===== src/rtl/neuron_accumulator_pkg.sv =====
// Shared fixed-point definitions for the neuron datapath: Q format, mask width,
// accumulator guard bits and the accumulator FSM state encoding.
package neuron_accumulator_pkg;

  localparam int Q_INT         = 8;
  localparam int Q_FRAC        = 8;
  localparam int Q_SIZE        = Q_INT + Q_FRAC;
  localparam int ACT_MASK_SIZE = 4;
  localparam int ACC_GUARD     = 8;

  typedef enum logic [1:0] {
    IDLE   = 2'd0,
    ACCUM  = 2'd1,
    OUTPUT = 2'd2
  } state_e;

endpackage


===== src/rtl/saturate_shift.sv =====
// Combinational rescale of a wide accumulator back to Q_INT.Q_FRAC: floor shift
// by Q_FRAC, then clip to the signed Q_SIZE range and flag the clip.
module saturate_shift
  import neuron_accumulator_pkg::*;
#(
  parameter int ACC_W = 2 * Q_SIZE + ACC_GUARD
) (
  input  logic [ACC_W-1:0]  acc_i,
  output logic [Q_SIZE-1:0] out_x_o,
  output logic              out_sat_o
);

  localparam int TOP = Q_FRAC + Q_SIZE - 1;

  logic [ACC_W-1:TOP] head_s;
  logic               unused_frac_s;

  assign head_s        = acc_i[ACC_W-1:TOP];
  assign unused_frac_s = ^acc_i[Q_FRAC-1:0];

  // Dropping the low bits of a two's-complement value is a floor; the result fits iff every bit from TOP up agrees
  always_comb begin
    out_x_o   = acc_i[TOP:Q_FRAC];
    out_sat_o = 1'b0;
    if ((&head_s) || !(|head_s)) begin
      out_x_o   = acc_i[TOP:Q_FRAC];
      out_sat_o = 1'b0;
    end else if (acc_i[ACC_W-1]) begin
      out_x_o   = {1'b1, {(Q_SIZE-1){1'b0}}};
      out_sat_o = 1'b1;
    end else begin
      out_x_o   = {1'b0, {(Q_SIZE-1){1'b1}}};
      out_sat_o = 1'b1;
    end
  end

endmodule


===== src/rtl/neuron_accumulator.sv =====
// Streams (x, w) pairs for one neuron through a registered multiplier into a guarded
// accumulator seeded with the bias, then hands the rescaled result to the activation stage.
module neuron_accumulator
  import neuron_accumulator_pkg::*;
#(
  parameter int MAX_LEN   = 256,
  parameter int ACC_GUARD = neuron_accumulator_pkg::ACC_GUARD,
  parameter int LEN_W     = $clog2(MAX_LEN + 1)
) (
  input  logic                     clk,
  input  logic                     reset,
  input  logic                     start,
  input  logic [LEN_W-1:0]         length,
  input  logic [Q_SIZE-1:0]        bias,
  input  logic [ACT_MASK_SIZE-1:0] mask_in,
  input  logic                     in_valid,
  output logic                     in_ready,
  input  logic [Q_SIZE-1:0]        in_x,
  input  logic [Q_SIZE-1:0]        in_w,
  output logic                     out_valid,
  input  logic                     out_ready,
  output logic [Q_SIZE-1:0]        out_x,
  output logic [ACT_MASK_SIZE-1:0] out_mask,
  output logic                     out_sat,
  output logic                     busy
);

  localparam int PROD_W = 2 * Q_SIZE;
  localparam int ACC_W  = PROD_W + ACC_GUARD;

  state_e                   state_q;
  logic [LEN_W-1:0]         length_q;
  logic [LEN_W-1:0]         count_q;
  logic [ACT_MASK_SIZE-1:0] mask_q;
  logic [ACC_W-1:0]         acc_q;
  logic [PROD_W-1:0]        prod_q;
  logic                     prod_valid_q;
  logic                     out_valid_q;
  logic [Q_SIZE-1:0]        out_x_q;
  logic [ACT_MASK_SIZE-1:0] out_mask_q;
  logic                     out_sat_q;

  logic                     in_hs_s;
  logic [ACC_W-1:0]         bias_ext_s;
  logic [ACC_W-1:0]         prod_ext_s;
  logic [PROD_W-1:0]        prod_d;
  logic [Q_SIZE-1:0]        sat_x_s;
  logic                     sat_s;

  assign in_ready   = (state_q == ACCUM) && (count_q < length_q);
  assign in_hs_s    = in_valid && in_ready;
  assign busy       = (state_q != IDLE);
  assign bias_ext_s = {{(ACC_W-Q_SIZE-Q_FRAC){bias[Q_SIZE-1]}}, bias, {Q_FRAC{1'b0}}};
  assign prod_ext_s = {{ACC_GUARD{prod_q[PROD_W-1]}}, prod_q};
  assign prod_d     = $signed({{Q_SIZE{in_x[Q_SIZE-1]}}, in_x})
                    * $signed({{Q_SIZE{in_w[Q_SIZE-1]}}, in_w});

  assign out_valid = out_valid_q;
  assign out_x     = out_x_q;
  assign out_mask  = out_mask_q;
  assign out_sat   = out_sat_q;

  saturate_shift #(.ACC_W(ACC_W)) u_sat (
    .acc_i    (acc_q),
    .out_x_o  (sat_x_s),
    .out_sat_o(sat_s)
  );

  // Neuron FSM with the product pipeline, accumulator and output register
  always_ff @(posedge clk or posedge reset) begin
    if (reset) begin
      state_q      <= IDLE;
      length_q     <= '0;
      count_q      <= '0;
      mask_q       <= '0;
      acc_q        <= '0;
      prod_q       <= '0;
      prod_valid_q <= 1'b0;
      out_valid_q  <= 1'b0;
      out_x_q      <= '0;
      out_mask_q   <= '0;
      out_sat_q    <= 1'b0;
    end else begin
      case (state_q)
        IDLE: begin
          if (start) begin
            state_q      <= ACCUM;
            length_q     <= length;
            mask_q       <= mask_in;
            acc_q        <= bias_ext_s;
            count_q      <= '0;
            prod_valid_q <= 1'b0;
          end
        end
        ACCUM: begin
          if (in_hs_s) begin
            prod_q  <= prod_d;
            count_q <= count_q + LEN_W'(1);
          end
          prod_valid_q <= in_hs_s;
          if (prod_valid_q) begin
            acc_q <= acc_q + prod_ext_s;
          end
          // Leave only once the last product has drained into acc
          if ((count_q == length_q) && !prod_valid_q) begin
            state_q     <= OUTPUT;
            out_x_q     <= sat_x_s;
            out_sat_q   <= sat_s;
            out_mask_q  <= mask_q;
            out_valid_q <= 1'b1;
          end
        end
        OUTPUT: begin
          if (out_ready) begin
            out_valid_q <= 1'b0;
            state_q     <= IDLE;
          end
        end
        default: begin
          state_q     <= IDLE;
          out_valid_q <= 1'b0;
        end
      endcase
    end
  end

endmodule


===== config.mk =====
export PLATFORM = ihp-sg13g2
export DESIGN_NAME = neuron_accumulator
export DESIGN_NICKNAME = d
export VERILOG_FILES = /design/src/rtl/neuron_accumulator_pkg.sv /design/src/rtl/saturate_shift.sv /design/src/rtl/neuron_accumulator.sv
export SDC_FILE = /design/constraint.sdc
export NUM_CORES = 1
export LEC_CHECK = 0
export BUFFER_PORTS_ARGS = -buffer_cell sg13g2_buf_2
export CORE_UTILIZATION = 40
export CTS_CLUSTER_DIAMETER = 100
export DETAILED_ROUTE_END_ITERATION = 16
export GPL_TIMING_DRIVEN = 0
export PLACE_DENSITY = 0.56
export SKIP_CTS_REPAIR_TIMING = 1
export SYNTH_ARGS = -nofsm -noshare
export SYNTH_HDL_FRONTEND = slang
export SYNTH_SLANG_ARGS = --single-unit

===== constraint.sdc =====
create_clock -name clk -period 3.9 [get_ports clk]
set_clock_uncertainty 0.2 [all_clocks]
set_input_delay 0.195 -clock clk [delete_from_list [all_inputs] [get_ports clk]]
set_output_delay 0.195 -clock clk [all_outputs]
set_load 0.01 [all_outputs]

==> flow_metrics.tcl, run 1 <==
set metrics [dict create \
    status "finished, violations left" \
    violations "max-fanout violations, negative setup slack" \
    area_delta_synth_final_pct 24.7 \
    rr_endpoint "acc_q[33]" \
    synth.avg_cell_area_sq_um 11.3 \
    cts_made_buffers 49 \
    yosys.area.top_type "xnor2_1" \
    hold_depth 4 \
    cts_tree "built" \
    critPathRequiredTime_ps 3860 \
    grt_max_degree 17 \
    nWellTaps 0 \
    worstPathArrival_ps 3890 \
    first_iter_violations 1726 \
    crit_top_cell "buf_4" \
    core_area_sq_um 91700 \
    place_hpwl_mm 83.4 \
    synthTopCellsByArea "xnor2_1 17%, dfrbpq_1 16%, nand2_1 10%, o21ai_1 10%, xor2_1 5.1%" \
    cts.clk_slew.worst_paths_ps 20 \
    dr_wl_metal4_mm 7.71 \
    rsz0062_at_grt "true" \
    hp-start "bias[15]" \
    ios 90 \
    vias 24400 \
    min_path_type "primary input to flip-flop" \
    nets 3904 \
    worstSetupPathType "primary input to flip-flop" \
    drtPass1Iterations 5 \
    hold_end "acc_q[29]" \
    antenna_found_initial 0 \
    root_buffer "buf_16" \
    ff2ff_setup_slack_ps 200 \
    via_per_inst 6.35 \
    routed_wl_mm 104 \
    post-route-min-period_ps 3930 \
    drt-metal2-wl_mm 52.5 \
    synth_cell_types 36 \
    grt_pass1_vias 22300 \
    worstPathMaxFanout 8 \
    r2r_cells 29 \
    crit_path_max_incr_delay_ps 150 \
    relSlewSlack_pct 83.8 \
    r2r_start "prod_q[1]" \
    path_buf_inv 13 \
    yosysMostFrequentCell "nand2_1" \
    clock_sinks 119 \
    die_area_sq_um 115000 \
    grt_first_pass_wirelength_mm 150 \
    worstMarginPinSlew_ps 406 \
    slew_viol_final 0 \
    start_util_pct 40.3 \
    port_buffers 62 \
    clockBufferDepth 3 \
    ant_nets 0 \
    num_antenna_cells 0 \
    synth_nets 3325 \
    fmax_ghz 0.254 \
    end_kind "flip-flop" \
    yosysWarnings 1 \
    synthFlopType "dfrbpq_1" \
    startpoint_type "primary input" \
    setup_viol_count_final 3 \
    fin_tns_setup_ps -45.4 \
    die_x_microns 339 \
    totalPowerFinal_mw 16.5 \
    insertion_delay_ps 280 \
    gp_congestion 0.512 \
    p_leak_nw 3140 \
    drive_above_1_share_pct 12.3 \
    synth_commonest_cells "524 x nand2_1, 429 x xnor2_1, 419 x o21ai_1" \
    crit_slowest_cell "xnor2_1" \
    htree_levels 5 \
    hold_ws_ps 60.5 \
    place_ws_ps -1450 \
    synthCells 3259 \
    cpLargestDelayFamily "buffers and inverters" \
    drv_fanout 1 \
    final_core_util_pct 50.2 \
    hold_violations 0 \
    metal3WireLength_mm 43.3 \
    max_cap_viol_count 0 \
    netlist_area_sq_um 37000 \
    track_usage_pct 10.8 \
    peakVddDrop_mv 13.3 \
    synth_top_area_share_pct 16.8 \
    power.density_nw_per_um2 358 \
    die_y_microns 339 \
    drc 0 \
    placementRows 80 \
    wl_per_cell_microns 27.0 \
    setup_slack_ps -29.8 \
    period_share_pct 101 \
    ys_seq_area_share_pct 15.8 \
    grt_overflow_total 0 \
    ys_ff_latch 119 \
]
area by class of cell:
type / count / area (sq um)
plain buffers: 337 / 3670
multi-input cells: 2702 / 27900
clock buffers: 49 / 2220
fillers: 5619 / 45700
flip-flops and latches: 119 / 5830
repair buffers: 537 / 5870
inverters: 92 / 508
clock inverters: 9 / 49.0
sequential cells by signal, summed over array words and instances (netlist names):
register,cells
prod_valid_q,1
out_mask,4
mask_q,4
count_q,9
prod_q,32
acc_q,40
state_q,2
length_q,9
out_sat,1
out_x,16
out_valid,1
worst min-delay path, delay by kind of cell:
| kind | cells | cell delay [ps] |
|---|---|---|
| AND/OR/NAND/NOR | 2 | 170 |
| AO/OA/AOI/OAI | 1 | 70 |
| buffers and inverters | 1 | 60 |
power by group:
group / switching [mW] / internal, mW / total [mW]
combinational: 6.33 / 5.11 / 11.4
sequential: 0.143 / 2.50 / 2.65
clock: 0.594 / 1.82 / 2.42
cells by family (layout without fill, tap and decap cells):
kind of cell	after synthesis	in the layout	share of synthesized area, %
DFF	119	119	15.8
xor gates and xnor gates	559	559	22.0
and+or+nand+nor	1290	1290	29.3
muxes	36	36	1.77
AOI/OAI and AO/OA	817	817	21.6
buffers and inverters	438	1024	9.57
metal layers:
metal,global-route usage (%),vias to the layer above,share of wire [%]
Metal5,0,-,0.10
Metal2,26.4,11300,51
Metal1,-,12100,-
Metal4,1.07,16,7.4
Metal3,16.9,1002,42
layout by cell type (no fill, tap or decap), types with 70 or more instances in the layout:
cell type  netlist  final
a21oi_1        200    184
a22oi_1        102    102
and2_1          72     70
buf_1          246    497
buf_2           63    178
buf_8            9     86
dfrbpq_1       119    119
inv_1           92     97
nand2_1        524    503
nand3_1         99     99
nand4_1         72     72
nor2_1         205    195
o21ai_1        419    419
xnor2_1        429    429
xor2_1         130    130
metrics by stage:
step / std cells / area [sq um]
2_1_floorplan: 3259 / 37000
3_3_place_gp: 3321 / 37500
3_5_place_dp: 3500 / 38800
4_1_cts: 3558 / 41100
5_1_grt: 3845 / 46100
6_report: 3845 / 46100
worst max path at each step:
stage / startpoint / to / cells after the start
global route: in_w[8] / prod_q[31] / 33
finish: in_w[5] / prod_q[31] / 33
floorplan: in_x[8] / prod_q[31] / 25
detailed placement: in_x[5] / prod_q[31] / 30
CTS: in_x[5] / prod_q[31] / 30
global placement: in_w[13] / prod_q[31] / 26
No activity file was read; power rests on OpenSTA's default activity.
==> run 2, diff against run 1 <==
==> constraint.sdc (replaced) <==
create_clock -name clk -period 3.9 [get_ports clk]
set_clock_uncertainty 0.2 [all_clocks]
set_input_delay 0.78 -clock clk [delete_from_list [all_inputs] [get_ports clk]]
set_output_delay 0.78 -clock clk [all_outputs]
set_load 0.01 [all_outputs]
==> run 2 against run 1 <==
Net effect: the flow still finishes with violations (max-fanout violations, negative setup slack); global-route usage about the same; sequential share of layout area increased by 0.17 points; critical path depth decreased by 2; count of clock-buffer cells in the layout unchanged.
==> flow_metrics.tcl, run 2 (synthesis gave the netlist of run 1 again) <==
set metrics [dict create \
    critPathRequiredTime_ps 3850 \
    die_x_microns 339 \
    vias 24400 \
    layout_common_cells "499 x nand2_1, 483 x buf_1, 429 x xnor2_1" \
    cts_tree "built" \
    core_area_sq_um 91700 \
    drc 0 \
    place_hpwl_mm 83.4 \
    fmax_ghz 0.219 \
    ios 90 \
    period_share_pct 117 \
    startpoint_type "primary input" \
    max_cap_viol_count 0 \
    worstSetupPathType "primary input to flip-flop" \
    drive_above_1_share_pct 12.5 \
    nWellTaps 0 \
    die_y_microns 339 \
    routed_wl_mm 103 \
    worstMarginPinSlew_ps 400 \
    final_cell_area_sq_um 45500 \
    track_usage_pct 10.8 \
    slew_viol_final 0 \
    ant_nets 0 \
    rsz0062_at_grt "true" \
    wl_per_cell_microns 27.0 \
    port_buffers 62 \
    setup_slack_ps -669 \
    violations "max-fanout violations, negative setup slack" \
    crit_slowest_cell "a221oi_1" \
    hold_ws_ps 78.6 \
    cts.clk_slew.worst_paths_ps 20 \
    crit_top_cell "o21ai_1" \
    area_delta_synth_final_pct 23.0 \
    setup_viol_count_final 16 \
    antenna_found_initial 0 \
    grt_pass1_vias 22100 \
    placementRows 80 \
    insertion_delay_ps 280 \
    largest_reg_flops 40 \
    gp_congestion 0.510 \
    hold_violations 0 \
    end_kind "flip-flop" \
    grt_max_degree 17 \
    peakVddDrop_mv 27.9 \
    relSlewSlack_pct 84.1 \
    drv_fanout 1 \
    via_per_inst 6.42 \
    cts_made_buffers 49 \
    place_ws_ps -2060 \
    fin_tns_setup_ps -5920 \
    crit_path_max_incr_delay_ps 300 \
    worstPathMaxFanout 8 \
    status "finished, violations left" \
    worstPathArrival_ps 4520 \
    grt_overflow_total 0 \
    nets 3861 \
    num_antenna_cells 0 \
    min_path_type "flip-flop to flip-flop" \
    top_register "acc_q" \
    htree_levels 5 \
    p_leak_nw 3180 \
    final_common_cell "nand2_1" \
    die_area_sq_um 115000 \
    grt_first_pass_wirelength_mm 149 \
    clockBufferDepth 3 \
    totalPowerFinal_mw 16.6 \
    start_util_pct 40.3 \
    drtPass1Iterations 5 \
    place_area_sq_um 39000 \
    first_iter_violations 1864 \
    post-route-min-period_ps 4570 \
    root_buffer "buf_16" \
    clock_sinks 119 \
    power.density_nw_per_um2 365 \
]
-- run 2: changes by cell type in the layout (fill, tap and decap cells not counted), sizes merged --
cell and delta:
buf -12, dlygate4sd3 -31
-- run 2: final timing paths --
kind / slack [ps] / cells after the start / end / startpoint
max in group asynchronous: 1790 / 7 / out_x[9] / reset
setup / recovery: -670 / 31 / prod_q[31] / in_x[3]
hold reg to reg: 80 / 2 / out_x[0] / out_x[0]
setup reg to reg: 230 / 28 / acc_q[33] / prod_q[1]
hold / removal: 80 / 2 / out_x[0] / out_x[0]
min in group asynchronous: 890 / 4 / out_mask[2] / reset
-- run 2: report_power, final --
part	internal, mW	switching (mW)
registers	2.50	0.140
logic	5.17	6.37
clock network	1.82	0.597
total	9.49	7.10
-- run 2: per-layer routing --
layer / global-route usage, % / vias to the layer above / routed length, microns
Metal1: - / 12000 / -
Metal2: 26.5 / 11200 / 51100
Metal3: 16.9 / 1115 / 43400
Metal4: 0.783 / 18 / 8080
Metal5: 0 / - / 74
-- run 2: cell type report --
cell class                      count  area [sq um]
Sequential cell                   119          5830
Clock inverter                      9          49.0
Fill cell                        5603         46300
Multi-Input combinational cell   2702         27900
Timing Repair Buffer              490          5120
Clock buffer                       49          2220
Inverter                           92           512
Buffer                            341          3790
-- run 2: critical path: cells and delay by family --
family	cells	cell delay, ps
buf+inv	10	1090
xor+xnor	6	870
compound gates	11	1450
simple gates	4	340
-- run 2: per-stage QoR --
stage | utilization, % | instances
after CTS | 45.0 | 3559
after detailed placement | 42.5 | 3501
after floorplan | - | 3259
after global routing | 49.6 | 3802
after global placement | 41.1 | 3321
final | 49.6 | 3802
==> run 3, diff against run 2 <==
ABC_AREA = 0   (was default)
CTS_CLUSTER_DIAMETER = 120   (was 100)
SKIP_LAST_GASP = 1   (was default)
==> run 3 against run 2 <==
Net effect: the flow still finishes with violations (max-fanout violations, negative setup slack); die area unchanged; first-iteration DRC count decreased by 2.0%; worst hold slack about the same; register-to-register slack about the same; critical path depth unchanged; sequential power about the same; critical path type unchanged.
==> flow_metrics.tcl, run 3 (synthesis gave the netlist of run 1 again) <==
set metrics [dict create \
    area_delta_synth_final_pct 23.0 \
    core_area_sq_um 91700 \
    clockBufferDepth 3 \
    track_usage_pct 10.8 \
    worstMarginPinSlew_ps 400 \
    fillers 5604 \
    fmax_ghz 0.219 \
    nWellTaps 0 \
    top_register "acc_q" \
    via_per_inst 6.42 \
    num_antenna_cells 0 \
    cts_made_buffers 49 \
    place_area_sq_um 39000 \
    ios 90 \
    worstSetupPathType "primary input to flip-flop" \
    min_path_type "flip-flop to flip-flop" \
    cpLargestDelayFamily "compound AO/OA/AOI/OAI gates" \
    post-route-min-period_ps 4570 \
    p_leak_nw 3170 \
    period_share_pct 117 \
    ant_nets 0 \
    nets 3861 \
    cts.clk_slew.worst_paths_ps 20 \
    startpoint_type "primary input" \
    violations "max-fanout violations, negative setup slack" \
    port_buffers 62 \
    path_buf_inv 10 \
    setup_slack_ps -670 \
    hold_ws_ps 78.6 \
    vias 24400 \
    gp_congestion 0.510 \
    setup_viol_count_final 16 \
    drv_fanout 1 \
    place_hpwl_mm 83.4 \
    worstPathArrival_ps 4520 \
    die_y_microns 339 \
    relSlewSlack_pct 84.1 \
    start_util_pct 40.3 \
    max_cap_viol_count 0 \
    routed_wl_mm 103 \
    layout_common_cells "499 x nand2_1, 484 x buf_1, 429 x xnor2_1" \
    grt_overflow_total 0 \
    final_cell_area_sq_um 45500 \
    place_ws_ps -2060 \
    crit_path_max_incr_delay_ps 310 \
    grt_max_degree 17 \
    peakVddDrop_mv 27.9 \
    insertion_delay_ps 280 \
    power.density_nw_per_um2 365 \
    final_common_cell "nand2_1" \
    drc 0 \
    worstPathMaxFanout 8 \
    die_x_microns 339 \
    wl_per_cell_microns 27.0 \
    status "finished, violations left" \
    antenna_found_initial 0 \
    die_area_sq_um 115000 \
    largest_reg_flops 40 \
    placementRows 80 \
    cts_tree "built" \
    htree_levels 5 \
    slew_viol_final 0 \
    crit_top_cell "o21ai_1" \
    crit_slowest_cell "a221oi_1" \
    drive_above_1_share_pct 12.5 \
    end_kind "flip-flop" \
    root_buffer "buf_16" \
    hold_violations 0 \
    critPathRequiredTime_ps 3850 \
    grt_first_pass_wirelength_mm 149 \
    rsz0062_at_grt "true" \
    first_iter_violations 1826 \
    clock_sinks 119 \
    grt_pass1_vias 22100 \
    drtPass1Iterations 5 \
]
[run 3: cell types whose count changed in the layout (fill, tap and decap cells not counted)]
cell | previous run | this run
buf_2 | 192 | 191
buf_1 | 483 | 484
[run 3: worst paths after layout]
path / slack [ps] / endpoint / cells after the start / from
min in group asynchronous: 890 / out_mask[2] / 4 / reset
setup reg to reg: 230 / acc_q[33] / 28 / prod_q[1]
hold / removal: 80 / out_x[0] / 2 / out_x[0]
hold reg to reg: 80 / out_x[0] / 2 / out_x[0]
max in group asynchronous: 1790 / out_x[9] / 7 / reset
setup / recovery: -670 / prod_q[31] / 31 / in_x[3]
[run 3: through the flow]
step	power (mW)	utilization, %	TNS (ps)	instances
CTS	15.4	45.0	-26320	3559
detailed placement	12.9	42.5	-32540	3501
global placement	12.6	41.1	-42650	3321
floorplan	10.7	-	-633	3259
finish	16.6	49.6	-5970	3802
global route	18.0	49.6	-10360	3802
[run 3: cell type report]
cell class	count	area [sq um]	area share [%]
inverters	92	512	1.13
multi-input cells	2702	27900	61.4
repair buffers	490	5120	11.3
clock inverters	9	49.0	0.108
plain buffers	341	3790	8.34
flip-flops and latches	119	5830	12.8
clock buffers	49	2220	4.89
[run 3: layer usage]
| layer | routed length (microns) | up-vias | part of all wire (%) | global-route usage, % |
|---|---|---|---|---|
| Metal1 | - | 12000 | - | - |
| Metal2 | 50900 | 11200 | 50 | 26.5 |
| Metal5 | 195 | - | 0.19 | 0 |
| Metal4 | 8260 | 29 | 8.1 | 0.783 |
| Metal3 | 43200 | 1115 | 42 | 16.9 |
[run 3: worst min-delay path, delay by kind of cell (launching register included)]
kind               cells  cell delay [ps]
DFF                    1              170
AOI/OAI and AO/OA      1               40
and+or+nand+nor        1               40
[run 3: where the power goes]
part | total, mW | internal, mW | switching, mW
clock network | 2.42 | 1.82 | 0.597
logic | 11.5 | 5.17 | 6.37
registers | 2.64 | 2.50 | 0.140
total | 16.6 | 9.49 | 7.11
